[src/rtl/pos_read_scheduler_pkg.sv]
`default_nettype none
// ============================================================================
// Module      : pos_read_scheduler_pkg
// Description : Shared types and constants for the position-cache read
//               scheduler: FSM state and phase encodings, default sizes.
// Revision    : 1.0 - initial release
// ============================================================================
package pos_read_scheduler_pkg;

    localparam int DEF_NUM_NEIGHBOR_CELLS = 13;
    localparam int DEF_PARTICLE_ID_WIDTH  = 7;
    localparam int DEF_RD_LATENCY         = 1;

    // Home cell plus its half-shell neighbours.
    localparam int NUM_CELLS = DEF_NUM_NEIGHBOR_CELLS + 1;

    typedef enum logic [1:0] {
        ST_IDLE = 2'd0,
        ST_LOAD = 2'd1,
        ST_RUN  = 2'd2,
        ST_FIN  = 2'd3
    } state_e;

    // Phase A serves filter types 22/31/03, phase B the other set.
    typedef enum logic {
        PH_A = 1'b0,
        PH_B = 1'b1
    } phase_e;

endpackage
`default_nettype wire

[src/rtl/aligned_delay_line.sv]
`default_nettype none
// ============================================================================
// Module      : aligned_delay_line
// Description : Fixed-depth register line that delays a bundle so it lines
//               up with position-cache read data.
// Ports       : clk, rst      - clock, synchronous active-high reset
//               din [WIDTH]   - bundle entering the line
//               dout[WIDTH]   - bundle DEPTH cycles later
// Revision    : 1.0 - initial release
// ============================================================================
module aligned_delay_line #(
    parameter int               WIDTH     = 1,
    parameter int               DEPTH     = 1,
    parameter logic [WIDTH-1:0] RESET_VAL = '0
) (
    input  logic             clk,
    input  logic             rst,
    input  logic [WIDTH-1:0] din,
    output logic [WIDTH-1:0] dout
);

    logic [WIDTH-1:0] r_pipe [DEPTH];

    always_ff @(posedge clk) begin
        if (rst) begin
            for (int i = 0; i < DEPTH; i++) r_pipe[i] <= RESET_VAL;
        end else begin
            r_pipe[0] <= din;
            for (int i = 1; i < DEPTH; i++) r_pipe[i] <= r_pipe[i-1];
        end
    end

    assign dout = r_pipe[DEPTH-1];

endmodule
`default_nettype wire

[src/rtl/pos_read_scheduler.sv]
`default_nettype none
// ============================================================================
// Module      : pos_read_scheduler
// Description : Sweeps a reference particle over the home cell and a common
//               neighbour index over all caches (two phases per index),
//               producing read addresses plus latency-aligned masks.
// Ports       : clk, rst          - clock, synchronous active-high reset
//               start             - begin a home cell (accepted when idle)
//               particle_count    - per-cell counts, home cell in LSB slice
//               back_pressure     - filters full, hold issue
//               ref_rd_addr       - home-cache reference address
//               nb_rd_addr        - neighbour address to all caches
//               rd_en, busy       - issue enable, scheduler active
//               phase, pause_reading, broadcast_done, ref_not_read_yet,
//               ref_valid, done   - aligned with cache read data
// Revision    : 1.0 - initial release
// ============================================================================
module pos_read_scheduler
    import pos_read_scheduler_pkg::*;
#(
    parameter int NUM_NEIGHBOR_CELLS = DEF_NUM_NEIGHBOR_CELLS,
    parameter int PARTICLE_ID_WIDTH  = DEF_PARTICLE_ID_WIDTH,
    parameter int RD_LATENCY         = DEF_RD_LATENCY
) (
    input  logic                                                clk,
    input  logic                                                rst,
    input  logic                                                start,
    input  logic [(NUM_NEIGHBOR_CELLS+1)*PARTICLE_ID_WIDTH-1:0] particle_count,
    input  logic                                                back_pressure,
    output logic [PARTICLE_ID_WIDTH-1:0]                        ref_rd_addr,
    output logic [PARTICLE_ID_WIDTH-1:0]                        nb_rd_addr,
    output logic                                                rd_en,
    output logic                                                busy,
    output logic                                                phase,
    output logic                                                pause_reading,
    output logic [NUM_NEIGHBOR_CELLS:0]                         broadcast_done,
    output logic                                                ref_not_read_yet,
    output logic                                                ref_valid,
    output logic                                                done
);

    localparam int C_NC = NUM_NEIGHBOR_CELLS + 1;
    localparam int C_W  = PARTICLE_ID_WIDTH;
    localparam int C_AW = C_NC + 5;
    localparam logic [C_W:0]    C_ONE      = {{C_W{1'b0}}, 1'b1};
    // Idle bundle: every cell reported exhausted, nothing valid.
    localparam logic [C_AW-1:0] C_AL_RESET = {2'b00, {C_NC{1'b1}}, 3'b000};

    state_e           r_state, w_state_nx;
    phase_e           r_ph, w_ph_nx;
    logic [C_W-1:0]   r_ref, w_ref_nx;
    logic [C_W-1:0]   r_nb, w_nb_nx;
    logic [C_W-1:0]   r_max, w_max;
    logic [C_W-1:0]   r_count [C_NC];
    logic [C_W:0]     w_nb_inc, w_ref_inc;
    logic [C_NC-1:0]  w_bd;
    logic             w_nry, w_rv, w_dn;
    logic [C_AW-1:0]  w_al_in, w_al_out;

    // One extra bit so the last index of a full 2^W-1 cell does not wrap.
    assign w_nb_inc  = {1'b0, r_nb} + C_ONE;
    assign w_ref_inc = {1'b0, r_ref} + C_ONE;

    always_comb begin
        w_max = r_count[0];
        for (int k = 1; k < C_NC; k++) begin
            if (r_count[k] > w_max) w_max = r_count[k];
        end
    end

    always_ff @(posedge clk) begin
        if (rst) begin
            r_state <= ST_IDLE;
            r_ph    <= PH_A;
            r_ref   <= '0;
            r_nb    <= '0;
            r_max   <= '0;
            for (int k = 0; k < C_NC; k++) r_count[k] <= '0;
        end else begin
            r_state <= w_state_nx;
            r_ph    <= w_ph_nx;
            r_ref   <= w_ref_nx;
            r_nb    <= w_nb_nx;
            if (r_state == ST_IDLE && start) begin
                for (int k = 0; k < C_NC; k++)
                    r_count[k] <= particle_count[k*C_W +: C_W];
            end
            if (r_state == ST_LOAD) r_max <= w_max;
        end
    end

    always_comb begin
        w_state_nx = r_state;
        w_ph_nx    = r_ph;
        w_ref_nx   = r_ref;
        w_nb_nx    = r_nb;
        case (r_state)
            ST_IDLE: if (start) w_state_nx = ST_LOAD;
            ST_LOAD: begin
                w_ref_nx   = '0;
                w_nb_nx    = '0;
                w_ph_nx    = PH_A;
                w_state_nx = (r_count[0] == '0) ? ST_FIN : ST_RUN;
            end
            ST_RUN: begin
                // Under back pressure everything holds; the repeated read is harmless.
                if (!back_pressure) begin
                    if (r_ph == PH_A) begin
                        w_ph_nx = PH_B;
                    end else if (w_nb_inc < {1'b0, r_max}) begin
                        w_nb_nx = w_nb_inc[C_W-1:0];
                        w_ph_nx = PH_A;
                    end else begin
                        w_nb_nx  = '0;
                        w_ph_nx  = PH_A;
                        w_ref_nx = w_ref_inc[C_W-1:0];
                        if (w_ref_inc == {1'b0, r_count[0]}) w_state_nx = ST_FIN;
                    end
                end
            end
            ST_FIN:  w_state_nx = ST_IDLE;
            default: w_state_nx = ST_IDLE;
        endcase
    end

    always_comb begin
        w_rv  = (r_state == ST_RUN);
        w_dn  = (r_state == ST_FIN);
        // Home-cell pairs with nb > ref are produced when the roles swap.
        w_nry = w_rv && (r_nb <= r_ref);
        w_bd  = '1;
        if (w_rv) begin
            for (int k = 0; k < C_NC; k++) w_bd[k] = (r_nb >= r_count[k]);
        end
    end

    assign w_al_in = {r_ph, back_pressure, w_bd, w_nry, w_rv, w_dn};

    aligned_delay_line #(
        .WIDTH     (C_AW),
        .DEPTH     (RD_LATENCY),
        .RESET_VAL (C_AL_RESET)
    ) u_align (
        .clk  (clk),
        .rst  (rst),
        .din  (w_al_in),
        .dout (w_al_out)
    );

    assign {phase, pause_reading, broadcast_done,
            ref_not_read_yet, ref_valid, done} = w_al_out;

    assign ref_rd_addr = r_ref;
    assign nb_rd_addr  = r_nb;
    assign rd_en       = (r_state == ST_RUN);
    assign busy        = (r_state != ST_IDLE);

endmodule
`default_nettype wire

[config.mk]
export PLATFORM = ihp-sg13g2
export DESIGN_NAME = pos_read_scheduler
export DESIGN_NICKNAME = d
export VERILOG_FILES = /design/src/rtl/pos_read_scheduler_pkg.sv /design/src/rtl/aligned_delay_line.sv /design/src/rtl/pos_read_scheduler.sv
export SDC_FILE = /design/constraint.sdc
export NUM_CORES = 1
export LEC_CHECK = 0
export BUFFER_PORTS_ARGS = -buffer_cell sg13g2_buf_1
export CORE_MARGIN = 24
export CORE_UTILIZATION = 56
export DETAILED_ROUTE_END_ITERATION = 10
export GPL_ROUTABILITY_DRIVEN = 0
export PLACE_DENSITY_LB_ADDON = 0.05
export SLEW_MARGIN = 0
export SYNTH_ARGS = -nofsm -noshare
export SYNTH_HDL_FRONTEND = slang
export SYNTH_HIERARCHICAL = 1
export SYNTH_SLANG_ARGS = --single-unit
[constraint.sdc]
create_clock -name clk -period 8.25 [get_ports clk]
set_clock_uncertainty 0.15 [all_clocks]
set_input_delay 0.4125 -clock clk [delete_from_list [all_inputs] [get_ports clk]]
set_output_delay 0.4125 -clock clk [all_outputs]
set_load 0.005 [all_outputs]
Yosys cells after proc, flatten, opt, wreduce, memory -nomap -nowiden
Memories as Yosys holds them, arrays and structs flattened. Index checks and enable logic that the tools add are counted.

Register bits: 24. Bits in writable memories: 117. Bits of input ports: 102. Output and inout bits: 35. Logic and storage cells: 126. Memories: 2.

Memories: r_count (words 14, bits a word 7, read ports 14, clocked after memory_dff 0, write ports 14, RTL line pos_read_scheduler.sv:54) `logic [C_W-1:0] r_count [C_NC];`; u_align.r_pipe (words 1, bits a word 19, read ports 1, clocked after memory_dff 0, write ports 1, RTL line aligned_delay_line.sv:22) `logic [WIDTH-1:0] r_pipe [DEPTH];`.

$add $sub $neg: 2. $lt $le $gt $ge: 29. Equal/unequal tests: 9. Muxes and demuxes: 54. Bitwise gates (word level): 14. Reductions and logical operators: 11.

Operator list (number): 7-bit 2-to-1 mux (33); 7-bit greater-or-equal comparator (14); 7-bit > comparator (13); 7-bit one-hot mux with 2 select lines (2); 19-bit 2-to-1 mux (1); 19-bit OR reduction (1); 7-bit by 1-bit adder with 8-bit output, second input constant (2); 14-bit 2-to-1 mux (1); 1-bit bitwise OR (14); 1-bit 2-to-1 mux (10); 2-bit 2-to-1 mux (5); 8-bit by 7-bit equality test with 1-bit output (1); 8-bit by 7-bit < comparator with 1-bit output (1); 2-bit one-hot mux with 4 select lines (1); 7-bit <= comparator (1); 7-bit logical NOT (1); 2-bit != test, second input constant (3); 5-bit AND reduction (1); 2-bit equality test, second input constant (2); 2-bit by 1-bit != test with 1-bit output, second input constant (2); 4-bit AND reduction (1); 2-bit nonzero test (2); 3-bit AND reduction (1); 2-bit by 1-bit equality test with 1-bit output, second input constant (1); 4 further kinds (5).

Logic depth before layout (Yosys ltp)
Gate-level depths: netlist of the first run.

Depth in word-level cells: 26. Depth in mapped cells: 74. Depth with buffers taken out: 47.

Hierarchy
The synthesis of the first run kept the hierarchy.

By module, submodules not included: pos_read_scheduler (instances 1, cells an instance 1925, area an instance 23392.6 sq um, seq. area each 5976.6 sq um); aligned_delay_line (instances 1, cells an instance 41, area an instance 1217.5 sq um, seq. area each 930.8 sq um).

Least setup slack after synthesis of the first run
Ideal clock, no wire load.

Kind: register -> register. Start: memory r_count[0][9] (netlist name). End: register r_max[4]. Library setup time: 122 ps. Data arrival time: 8091 ps. Required time: 7978 ps. Setup slack: -113 ps. Stages on the path, launching flop included: 71. Buffers on the path: 23. Period minus slack after synthesis: 8363 ps. Cell sequence: dfrbpq_1 buf_8 nor2b_1 or4_1 nand3_1 buf_4 a221oi_1 buf_4 mux2_1 nand4_1 buf_2 nand3_1 buf_4 a21o_1 buf_2 a221oi_1 buf_4 mux2_1 [35 not listed] a21oi_1 o21ai_1 a221oi_1 buf_4 nand2b_1 buf_4 mux2_1 or2_1 a221oi_1 buf_2 nor2_2 buf_8 mux2_1 a221oi_1 nor4_1 nor3_2 mux2_1 a21oi_2.

RTL lines: start, declared (RTL line pos_read_scheduler.sv:54); end signal, assigned (RTL line pos_read_scheduler.sv:88) `if (r_state == ST_LOAD) r_max <= w_max;`; end, declared (RTL line pos_read_scheduler.sv:53) `logic [C_W-1:0] r_max, w_max;`.

==> summary.txt, run 1 <==
Power and ir drop
  • P_leak: ~970 nW
  • Pwr/cell area: 166 nW/µm²
  • VDD IR-drop max: between 3000 and 4000 µV

Run status
  • Failing checks: max-fanout violations, negative setup slack
  • Status: complete, but fails checks

Timing
  • Setup violators final: 6
  • Period utilization: 1.07
  • RSZ-0062 raised after global routing: true
  • Pins over their fanout limit: 1
  • Post-route setup slack: -0.564 ns
  • Max Freq: about 0.11 GHz
  • Period minus WS final: 8.81 ns
  • Final Max Tran Viols: 0
  • Worst-Margin Slew: between 0.7 and 0.8 ns
  • Final hold vios: 0
  • Worst rel slew slack: 0.694

CTS
  • Clock sink count: 141
  • Reg clk slew, reported paths: about 0.030 ns
  • Clock Tree Root: buf_8
  • Post-CTS Hold Buffers: 0
  • CTS tree: built
  • H-tree depth: 5
  • Number of buffers created by CTS: slightly below 50
  • Later-pin clock latency in the skew report: between 0.3 and 0.4 ns
  • Max Buffers Root-to-Sink: 3

Worst hold path
  • Tightest Hold Check Type: input pin to flip-flop

Die
  • Row count: 54
  • Initial core utilization: 0.576
  • Core area: 42700 µm²
  • N_taps: 0
  • I/O Pins: 137
  • Die area: about 66000 µm²
  • Chip width: about 260 µm
  • Die Span Y: about 260 µm

GRT
  • Number of global-route vias before repair: 15100
  • Congestion Overflow GR: 0
  • First-pass GRT wire length: between 100000 and 150000 µm
  • Initial antenna violation count: 0
  • Largest net degree at the start of global routing: 17
  • Tot GR Track Use: 0.127

Detailed routing
  • Routed WL: between 60000 and 70000 µm
  • DR WL/cell: 26.0 µm
  • Vias per cell: ~6.3
  • Residual DRC: 0
  • Iter 0 DRT Violations: 1345
  • ANT nets after route: 0
  • DR vias: roughly 16000
  • Drt first pass iters: 6

Synth
  • Yosys reg bits: approximately 140
  • Synth warn: 5
  • Compound-Gate Fraction of Synth Area: 0.243
  • Post-Syn Area: roughly 25000 µm²
  • Syn Inst Count: 1966
  • Register area share after synthesis: 0.281
  • Syn Area/Cell: 12.5 µm²
  • Area fraction in and, or, nand and nor cells after synthesis: 0.241
  • Xor/xnor share of the synthesized area: 0.0218
  • Main combinational cell family by area after synthesis: compound AO/OA/AOI/OAI gates
  • Synth unique cells: 41
  • Mux cell area share after synthesis: 0.0586

Critical path
  • Cell mode on critical path: buf_1
  • Critical Path Start Type: flip-flop
  • CP Class: flip-flop to flip-flop
  • Largest stage delay, worst path: between 0.2 and 0.3 ns
  • Slowest-stage cell, CP: a221oi_1
  • Worst setup EP type: flip-flop
  • Worst EP arrival: 8.92 ns
  • CP max FO: 7
  • Required @ worst endpoint: between 8 and 9 ns

Job
  • Max-Cap Viols: 0

Place
  • Setup WS pre-CTS: -0.373 ns
  • Dpl cells: 2380
  • Hpwl dp: 51100 µm
  • PortBufs: around 140

Layout
  • Most frequent cells in the layout: buf_1, inv_1, nor2_1
  • Nets: approximately 2600
  • Share of cells above drive strength 1: 0.0719
  • Commonest non-fill, non-tap cell in the layout: buf_1
  • Layout overhead on the synthesized area: 19.3%
  • Post-route insts no fill: ~2500
  • # diodes: 0
## cell type report
type	count	area (µm²)
Clock inverter	13	70.8
Timing Repair Buffer	593	4530
Sequential cell	141	6920
Fill cell	2268	13400
Clock buffer	49	1500
Multi-Input combinational cell	1344	14100
Inverter	223	1220
Tie cell	141	1020
## cells by family after synthesis
group,count (synthesis)
and+or+nand+nor,665
DFF,141
AOI/OAI and AO/OA,563
xor gates and xnor gates,37
buffers and inverters,479
other,2
muxes,79
## worst max-delay path: cells and delay by family (launching register included)
| family | cells | cell delay (ns) |
|---|---|---|
| AOI/OAI and AO/OA | 23 | 2.77 |
| xor gates and xnor gates | 1 | 0.15 |
| buffers and inverters | 19 | 2.11 |
| DFF | 1 | 0.19 |
| muxes | 7 | 1.25 |
| and+or+nand+nor | 16 | 2.07 |
## metrics by stage
stage	setup TNS (ns)	cell area, µm²	utilization	hold slack (ns)	total power, W
6_report	-3.00	29400	0.687	0.0513	0.00489
5_1_grt	-6.36	29400	0.687	0.00488	0.00518
4_1_cts	-0.803	29100	0.682	0.0258	0.00473
3_5_place_dp	-1.97	27100	0.633	0.164	0.00370
3_3_place_gp	-0.399	27100	0.633	0.153	0.00363
2_1_floorplan	-0.375	25700	-	0.133	0.00313
## final timing paths
check / startpoint / to / slack (ns) / depth (start not counted)
max: r_count[0][8]$_SDFFCE_PN0P_ / r_max[4]$_SDFFE_PP0P_ / -0.56 / 66
max reg2reg: r_count[0][8]$_SDFFCE_PN0P_ / r_max[4]$_SDFFE_PP0P_ / -0.56 / 66
min: particle_count[18] / r_count[0][18]$_SDFFCE_PN0P_ / 0.05 / 3
min reg2reg: r_count[0][94]$_SDFFCE_PP0P_ / r_count[0][94]$_SDFFCE_PP0P_ / 0.17 / 2
## power by group
group	total (W)	switching (W)	internal [W]
clock network	0.000857	0.000276	0.000580
registers	0.00104	0.0000512	0.000992
logic	0.00299	0.00154	0.00144
## flip-flops by register name, summed over array words and instances (netlist names)
register,cells
nb_rd_addr,7
r_count,98
r_max,7
r_ph,1
r_state,2
ref_rd_addr,7
u_align/r_pipe,19
## Yosys cell counts, drive strengths merged
cell type / number / area (µm²)
and2: 40 / 363
xnor2: 30 / 435
buf: 256 / 2570
o21ai: 153 / 1390
a21oi: 136 / 1280
or2: 35 / 334
nand3: 45 / 408
a22oi: 157 / 1700
nor3: 60 / 566
and4: 10 / 145
nor4: 26 / 327
and3: 16 / 203
tiehi: 2 / 14.5
nand3b: 9 / 114
nand2b: 41 / 372
nor2b: 41 / 379
nand4: 18 / 196
dfrbpq: 141 / 6910
a221oi: 75 / 1090
xor2: 7 / 102
mux2: 79 / 1440
inv: 223 / 1220
or4: 16 / 232
nand2: 129 / 954
a21o: 42 / 533
or3: 6 / 76.2
nor2: 173 / 1260
## per-layer routing
layer | vias up | part of all wire | wire, µm | track usage
Metal1 | 7760 | - | - | -
Metal3 | 883 | 0.42 | 27600 | 0.196
Metal5 | - | 0.0016 | 104 | 0
Metal2 | 7141 | 0.49 | 31800 | 0.316
Metal4 | 17 | 0.084 | 5450 | 0.00951
## timing repair
item / 4_1_cts / 5_1_grt
gates resized for setup: 29 / 26
setup buffers: 45 / 20
pin swaps: 53 / 53
setup endpoints to repair: 6 / 6
Power figures use the tool's default switching activity.
==> inputs of run 2 (changes only) <==
--- a/config.mk
+++ b/config.mk
@@ -7,7 +7,8 @@
 export LEC_CHECK = 0
 export BUFFER_PORTS_ARGS = -buffer_cell sg13g2_buf_1
 export CORE_MARGIN = 24
-export CORE_UTILIZATION = 56
+export CORE_UTILIZATION = 57
+export CTS_BUF_LIST = sg13g2_buf_2
 export DETAILED_ROUTE_END_ITERATION = 10
 export GPL_ROUTABILITY_DRIVEN = 0
 export PLACE_DENSITY_LB_ADDON = 0.05
==> run 2 against run 1 <==
  * The flow still finishes with violations (max-fanout violations, negative setup slack)
  * Total power decreased by 11%
  * Via count increased by 2.4%
  * Global-route usage up 0.12 points
  * Clock power fell by 63%
  * Worst hold slack better by 0.017 ns
  * Critical endpoint unchanged
==> summary.txt, run 2 (synthesized netlist as in run 1, its figures left out) <==
Timing
  • Max Freq: 0.114 GHz (was 0.113 GHz)
  • Post-route setup slack: -0.523 ns (was -0.564 ns)
  • Final hold vios: 0 (unchanged)
  • Period utilization: 1.06 (was 1.07)
  • Pins over their fanout limit: 1 (unchanged)
  • Final Max Tran Viols: 0 (unchanged)
  • Period minus WS final: 8.77 ns (was 8.81 ns)
  • Worst rel slew slack: 0.790 (was 0.694)
  • Worst-Margin Slew: 0.528 ns (was 0.767 ns)
  • RSZ-0062 raised after global routing: true (unchanged)
  • Setup violators final: 6 (unchanged)

Die
  • Die area: 65400 µm² (was 66400 µm²)
  • Chip width: 256 µm (was 258 µm)
  • Initial core utilization: 0.582 (was 0.576)
  • Core area: 42300 µm² (was 42700 µm²)
  • I/O Pins: 137 (unchanged)
  • N_taps: 0 (unchanged)
  • Row count: 54 (unchanged)
  • Die Span Y: 256 µm (was 258 µm)

GRT
  • Number of global-route vias before repair: 15100 (about the same)
  • Routing usage on Metal2: 0.321 (was 0.316)
  • Most crowded layer after global routing: Metal2 (unchanged)
  • Metal4 Resource Use GR: 0.00924 (was 0.00951)
  • Congestion Overflow GR: 0 (unchanged)
  • Global-route track usage on Metal3: 0.196 (about the same)
  • Largest net degree at the start of global routing: 17 (unchanged)
  • Initial antenna violation count: 0 (unchanged)
  • First-pass GRT wire length: 100000 µm (about the same)
  • Tot GR Track Use: 0.128 (was 0.127)

Power and ir drop
  • Switching share of power: 0.407 (was 0.383)
  • Pwr/cell area: 146 nW/µm² (was 166 nW/µm²)
  • Cell Int Power: 0.00259 W (was 0.00302 W)
  • Logic pwr share: 0.690 (was 0.611)
  • Part of the power in registers: 0.237 (was 0.214)
  • Final Power: 0.00436 W (was 0.00489 W)
  • Net switching power: 0.00177 W (was 0.00187 W)
  • Clock Power Share: 0.073 (was 0.175)
  • P_leak: 930 nW (was 972 nW)
  • VDD IR-drop max: 6150 µV (was 3850 µV)

CTS
  • CTS tree: built (unchanged)
  • Max Buffers Root-to-Sink: 3 (unchanged)
  • Later-pin clock latency in the skew report: 0.46 ns (was 0.38 ns)
  • H-tree depth: 5 (unchanged)
  • Number of buffers created by CTS: 49 (unchanged)
  • Reg clk slew, reported paths: 0.08 ns (was 0.03 ns)
  • Clock sink count: 141 (unchanged)
  • Clock Tree Root: buf_2 (was buf_8)

Critical path
  • CP max FO: 8 (was 7)
  • Required @ worst endpoint: 8.41 ns (was 8.35 ns)
  • CP Class: flip-flop to flip-flop (unchanged)
  • Critical Path Start Type: flip-flop (unchanged)
  • Worst setup EP type: flip-flop (unchanged)
  • Worst EP arrival: 8.93 ns (was 8.92 ns)
  • Largest stage delay, worst path: 0.27 ns (was 0.25 ns)
  • Slowest-stage cell, CP: a221oi_1 (unchanged)

Detailed routing
  • Metal4 WL: 5600 µm (was 5450 µm)
  • Residual DRC: 0 (unchanged)
  • DR WL/cell: 25.2 µm (was 26.0 µm)
  • Routed WL: 65400 µm (was 65000 µm)
  • ANT nets after route: 0 (unchanged)
  • Iter 0 DRT Violations: 1301 (was 1345)
  • Wl on Metal2: 31900 µm (was 31800 µm)
  • Vias per cell: 6.23 (was 6.31)
  • DR vias: 16200 (was 15800)
  • Routed length on Metal3: 27800 µm (was 27600 µm)
  • Drt first pass iters: 5 (was 6)

Layout
  • Largest regs: r_count (98), u_align/r_pipe (19) (unchanged)
  • Fillers: 2136 (was 2268)
  • Share of cells above drive strength 1: 0.0669 (was 0.0719)
  • Multi-input logic area: 14100 µm² (about the same)
  • Most frequent cells in the layout: buf_1, inv_1, nor2_1 (unchanged)
  • Commonest non-fill, non-tap cell in the layout: buf_1 (unchanged)
  • Layout overhead on the synthesized area: 21.4% (was 19.3%)
  • Max reg flops: 98 (unchanged)
  • # diodes: 0 (unchanged)
  • Final Instance Area: 29900 µm² (was 29400 µm²)
  • Seq. cell area: 6910 µm² (was 6920 µm²)
  • Largest Register: r_count (unchanged)
  • Post-route insts no fill: 2599 (was 2504)
  • Nets: 2690 (was 2595)

Place
  • Setup WS pre-CTS: -0.410 ns (was -0.373 ns)
  • Dpl cells: 2369 (was 2380)
  • PortBufs: 136 (unchanged)
  • Cell Area, Placed: 27000 µm² (was 27100 µm²)
  • Hpwl dp: 49600 µm (was 51100 µm)

Worst hold path
  • Tightest Hold Check Type: input pin to flip-flop (unchanged)

Run status
  • Failing checks: max-fanout violations, negative setup slack (unchanged)
  • Status: complete, but fails checks (unchanged)

Job
  • Max-Cap Viols: 0 (unchanged)
run 2: path summary, 6_finish.rpt:
kind,depth (start not counted),slack (ns),to,start
max reg2reg,64,-0.52,r_max[4]$_SDFFE_PP0P_,r_count[0][1]$_SDFFCE_PN0P_
min,3,0.07,r_count[0][24]$_SDFFCE_PN0P_,particle_count[24]
min reg2reg,1,0.17,u_align/r_pipe[0][18]$_SDFF_PP0_,r_ph$_SDFFE_PP0P_
max,64,-0.52,r_max[4]$_SDFFE_PP0P_,r_count[0][1]$_SDFFCE_PN0P_
run 2: layout make-up:
class                      count  share of cell area
clock inverter                13             0.00237
multi-input combinational   1344               0.471
timing repair buffer         688               0.206
sequential                   141               0.231
clock buffer                  49              0.0149
tie                          141              0.0342
inverter                     223              0.0407
run 2: layer usage:
layer,vias to the layer above,part of all wire
Metal1,7940,-
Metal2,7335,0.49
Metal3,902,0.43
Metal4,8,0.086
Metal5,-,0.0014
run 2: per-stage QoR:
stage                      util  TNS [ns]  hold WS, ns
after floorplan               -    -0.375        0.133
after global placement    0.638    -0.653        0.154
after detailed placement  0.638     -2.13        0.161
after CTS                 0.699    -0.838      0.00638
after global routing      0.706     -5.89      0.00193
final                     0.706     -2.72       0.0688
run 2: power by group through the flow:
stage / combinational [W] / clock, W / sequential, W
after detailed placement: 0.00260 / 0 / 0.00105
after CTS: 0.00282 / 0.000321 / 0.00103
after global routing: 0.00324 / 0.000354 / 0.00104
final: 0.00301 / 0.000318 / 0.00104
after floorplan: 0.00212 / 0 / 0.00101
after global placement: 0.00256 / 0 / 0.00105
run 2: worst max-delay path: cells and delay by family (launching register included):
kind | cells | cell delay [ns]
multiplexers | 7 | 1.12
buffers and inverters | 18 | 2.04
flip-flops | 1 | 0.22
AO/OA/AOI/OAI | 23 | 3.19
AND/OR/NAND/NOR | 16 | 1.86
run 2: what timing repair did:
| action | in CTS | in global routing |
|---|---|---|
| endpoints found under the setup margin | 6 | 6 |
| pin swaps | 46 | 66 |
| hold buffers | 97 | 1 |
| setup buffers | 52 | 22 |
| hold endpoints to repair | 97 | 1 |
| resized for setup | 17 | 23 |
==> inputs of run 3 (changes only) <==
--- a/config.mk
+++ b/config.mk
@@ -5,10 +5,11 @@
 export SDC_FILE = /design/constraint.sdc
 export NUM_CORES = 1
 export LEC_CHECK = 0
+export ABC_CLOCK_PERIOD_IN_PS = 11000
 export BUFFER_PORTS_ARGS = -buffer_cell sg13g2_buf_1
 export CORE_MARGIN = 24
-export CORE_UTILIZATION = 57
-export CTS_BUF_LIST = sg13g2_buf_2
+export CORE_UTILIZATION = 60
+export CTS_BUF_LIST = sg13g2_buf_8 sg13g2_buf_16
 export DETAILED_ROUTE_END_ITERATION = 10
 export GPL_ROUTABILITY_DRIVEN = 0
 export PLACE_DENSITY_LB_ADDON = 0.05
==> constraint.sdc (replaced) <==
create_clock -name clk -period 11 [get_ports clk]
set_clock_uncertainty 0.15 [all_clocks]
set_input_delay 0.55 -clock clk [delete_from_list [all_inputs] [get_ports clk]]
set_output_delay 0.55 -clock clk [all_outputs]
set_load 0.005 [all_outputs]
==> run 3 against run 2 <==
  * Cell count is 15% lower
  * Combinational power is 44% lower
  * Highest routed layer unchanged
  * Flip-flop and latch count stayed put
  * Via count is 12% lower
  * Global-route usage is 0.64 points lower
  * The flow finishes with violations (max-fanout violations)
  * Core utilization is 3.3 points lower
==> summary.txt, run 3 (synthesized netlist as in run 1, its figures left out) <==
Power and ir drop
  • VDD IR-drop max: 5120 µV (was 6150 µV)
  • P_leak: 928 nW (was 930 nW)
  • Pwr/cell area: 116 nW/µm² (was 146 nW/µm²)
  • Final Power: 0.00310 W (was 0.00436 W)

CTS
  • Post-CTS Hold Buffers: 0 (was 97)
  • Number of buffers created by CTS: 49 (unchanged)
  • Clock Tree Root: buf_8 (was buf_2)
  • Later-pin clock latency in the skew report: 0.38 ns (was 0.46 ns)
  • CTS tree: built (unchanged)
  • H-tree depth: 5 (unchanged)
  • Clock sink count: 141 (unchanged)
  • Reg clk slew, reported paths: 0.03 ns (was 0.08 ns)
  • Max Buffers Root-to-Sink: 3 (unchanged)

Detailed routing
  • Residual DRC: 0 (unchanged)
  • Iter 0 DRT Violations: 1140 (was 1301)
  • Drt first pass iters: 5 (unchanged)
  • DR WL/cell: 27.0 µm (was 25.2 µm)
  • Routed WL: 59300 µm (was 65400 µm)
  • Vias per cell: 6.50 (was 6.23)
  • DR vias: 14300 (was 16200)
  • ANT nets after route: 0 (unchanged)

Layout
  • Nets: 2290 (was 2690)
  • Multi-input logic area: 13900 µm² (was 14100 µm²)
  • Fillers: 2143 (was 2136)
  • Share of cells above drive strength 1: 0.0446 (was 0.0669)
  • Final Instance Area: 26700 µm² (was 29900 µm²)
  • Layout overhead on the synthesized area: 8.63% (was 21.4%)
  • # diodes: 0 (unchanged)
  • Max reg flops: 98 (unchanged)
  • Most frequent cells in the layout: buf_1, inv_1, nor2_1 (unchanged)
  • Largest Register: r_count (unchanged)
  • Seq. cell area: 6910 µm² (about the same)
  • Largest regs: r_count (98), u_align/r_pipe (19) (unchanged)
  • Commonest non-fill, non-tap cell in the layout: buf_1 (unchanged)
  • Final Util: 0.673 (was 0.706)

Timing
  • Max Freq: 0.0959 GHz (was 0.114 GHz)
  • Pins over their fanout limit: 1 (unchanged)
  • Final hold slack: 0.160 ns (was 0.0688 ns)
  • Final hold vios: 0 (unchanged)
  • Period minus WS final: 10.43 ns (was 8.77 ns)
  • Setup violators final: 0 (was 6)
  • Setup Total Neg Slack: 0 ns (was -2.72 ns)
  • Final Max Tran Viols: 0 (unchanged)
  • Worst-Margin Slew: 0.497 ns (was 0.528 ns)
  • Period utilization: 0.948 (was 1.06)
  • Worst rel slew slack: 0.802 (was 0.790)

Critical path
  • R2r endpoint: r_max[0]$_SDFFE_PP0P_ (was r_max[4]$_SDFFE_PP0P_)
  • Worst setup EP type: flip-flop (unchanged)
  • CP Class: flip-flop to flip-flop (unchanged)
  • Critical Path Start Type: flip-flop (unchanged)
  • Required @ worst endpoint: 11.10 ns (was 8.41 ns)
  • Cell mode on critical path: buf_1
  • R2r setup slk: 0.57 ns (was -0.52 ns)
  • Slowest-stage cell, CP: o21ai_1 (was a221oi_1)
  • Largest stage delay, worst path: 0.32 ns (was 0.27 ns)
  • CP max FO: 8 (unchanged)
  • Reg2reg path depth: 61 (was 64)
  • RR Startpoint: r_count[0][12]$_SDFFCE_PN0P_ (was r_count[0][1]$_SDFFCE_PN0P_)
  • Worst EP arrival: 10.53 ns (was 8.93 ns)

Die
  • Die Span Y: 251 µm (was 256 µm)
  • N_taps: 0 (unchanged)
  • Chip width: 251 µm (was 256 µm)
  • Initial core utilization: 0.620 (was 0.582)
  • Die area: 62800 µm² (was 65400 µm²)
  • I/O Pins: 137 (unchanged)
  • Core area: 39700 µm² (was 42300 µm²)
  • Row count: 52 (was 54)

Run status
  • Failing checks: max-fanout violations (was max-fanout violations, negative setup slack)
  • Status: complete, but fails checks (unchanged)

Place
  • Cell Area, Placed: 25000 µm² (was 27000 µm²)
  • PortBufs: 136 (unchanged)
  • Hpwl dp: 46400 µm (was 49600 µm)

Worst hold path
  • Hold-critical path depth: 1 (was 3)
  • Hold EP: u_align/r_pipe[0][18]$_SDFF_PP0_ (was r_count[0][24]$_SDFFCE_PN0P_)
  • Tightest Hold Check Type: flip-flop to flip-flop (was input pin to flip-flop)
  • Min-Delay Startpoint: r_ph$_SDFFE_PP0P_ (was particle_count[24])

Job
  • Max-Cap Viols: 0 (unchanged)

GRT
  • Initial antenna violation count: 0 (unchanged)
  • Tot GR Track Use: 0.122 (was 0.128)
  • Largest net degree at the start of global routing: 17 (unchanged)
  • First-pass GRT wire length: 91200 µm (was 100000 µm)
  • Number of global-route vias before repair: 13600 (was 15100)
  • Congestion Overflow GR: 0 (unchanged)
run 3: power by group:
group	internal (W)	total, W	switching [W]
combinational	0.000722	0.00168	0.000954
sequential	0.000744	0.000785	0.0000409
clock	0.000435	0.000642	0.000206
total	0.00190	0.00310	0.00120
run 3: how the worst max path moves through the flow:
stage,startpoint,end,depth (start not counted),slack (ns)
final,r_count[0][12]$_SDFFCE_PN0P_,r_max[0]$_SDFFE_PP0P_,61,0.57
after global routing,r_count[0][12]$_SDFFCE_PN0P_,r_max[0]$_SDFFE_PP0P_,61,-0.02
after CTS,r_count[0][6]$_SDFFCE_PN0P_,r_max[1]$_SDFFE_PP0P_,57,0.24
after detailed placement,r_count[0][9]$_SDFFCE_PN0P_,r_max[1]$_SDFFE_PP0P_,58,0.10
after global placement,r_count[0][1]$_SDFFCE_PN0P_,r_max[1]$_SDFFE_PP0P_,59,0.62
after floorplan,r_count[0][9]$_SDFFCE_PN0P_,r_max[4]$_SDFFE_PP0P_,70,2.64
run 3: area by class of cell:
class,instances,share of cell area
Timing Repair Buffer,288,0.0787
Sequential cell,141,0.258
Inverter,223,0.0455
Clock inverter,13,0.00265
Multi-Input combinational cell,1344,0.520
Tie cell,141,0.0383
Clock buffer,49,0.0562
run 3: timing repair:
| item | 4_1_cts | 5_1_grt |
|---|---|---|
| endpoints found under the setup margin | 5 | 6 |
| setup buffers | 3 | 22 |
| pin swaps | 1 | 9 |
| resized for setup | 0 | 1 |
run 3: layer usage:
layer | up-vias | GRT usage | wire, µm | share of wire
Metal1 | 7151 | - | - | -
Metal2 | 6433 | 0.297 | 28700 | 0.48
Metal4 | 18 | 0.00429 | 4020 | 0.068
Metal3 | 689 | 0.196 | 26300 | 0.44
Metal5 | - | 0.000332 | 180 | 0.0030
run 3: critical path: cells and delay by family (launching register included):
kind / cells / cell delay, ns
buffers and inverters: 15 / 2.39
flip-flops: 1 / 0.22
AND/OR/NAND/NOR: 13 / 2.11
multiplexers: 7 / 1.38
AO/OA/AOI/OAI: 26 / 4.04
run 3: metrics by stage:
stage | worst slack, ns | cells
floorplan | 2.64 | 2105
global placement | 0.622 | 2112
detailed placement | 0.103 | 2112
CTS | 0.239 | 2177
global route | -0.0200 | 2199
finish | 0.567 | 2199
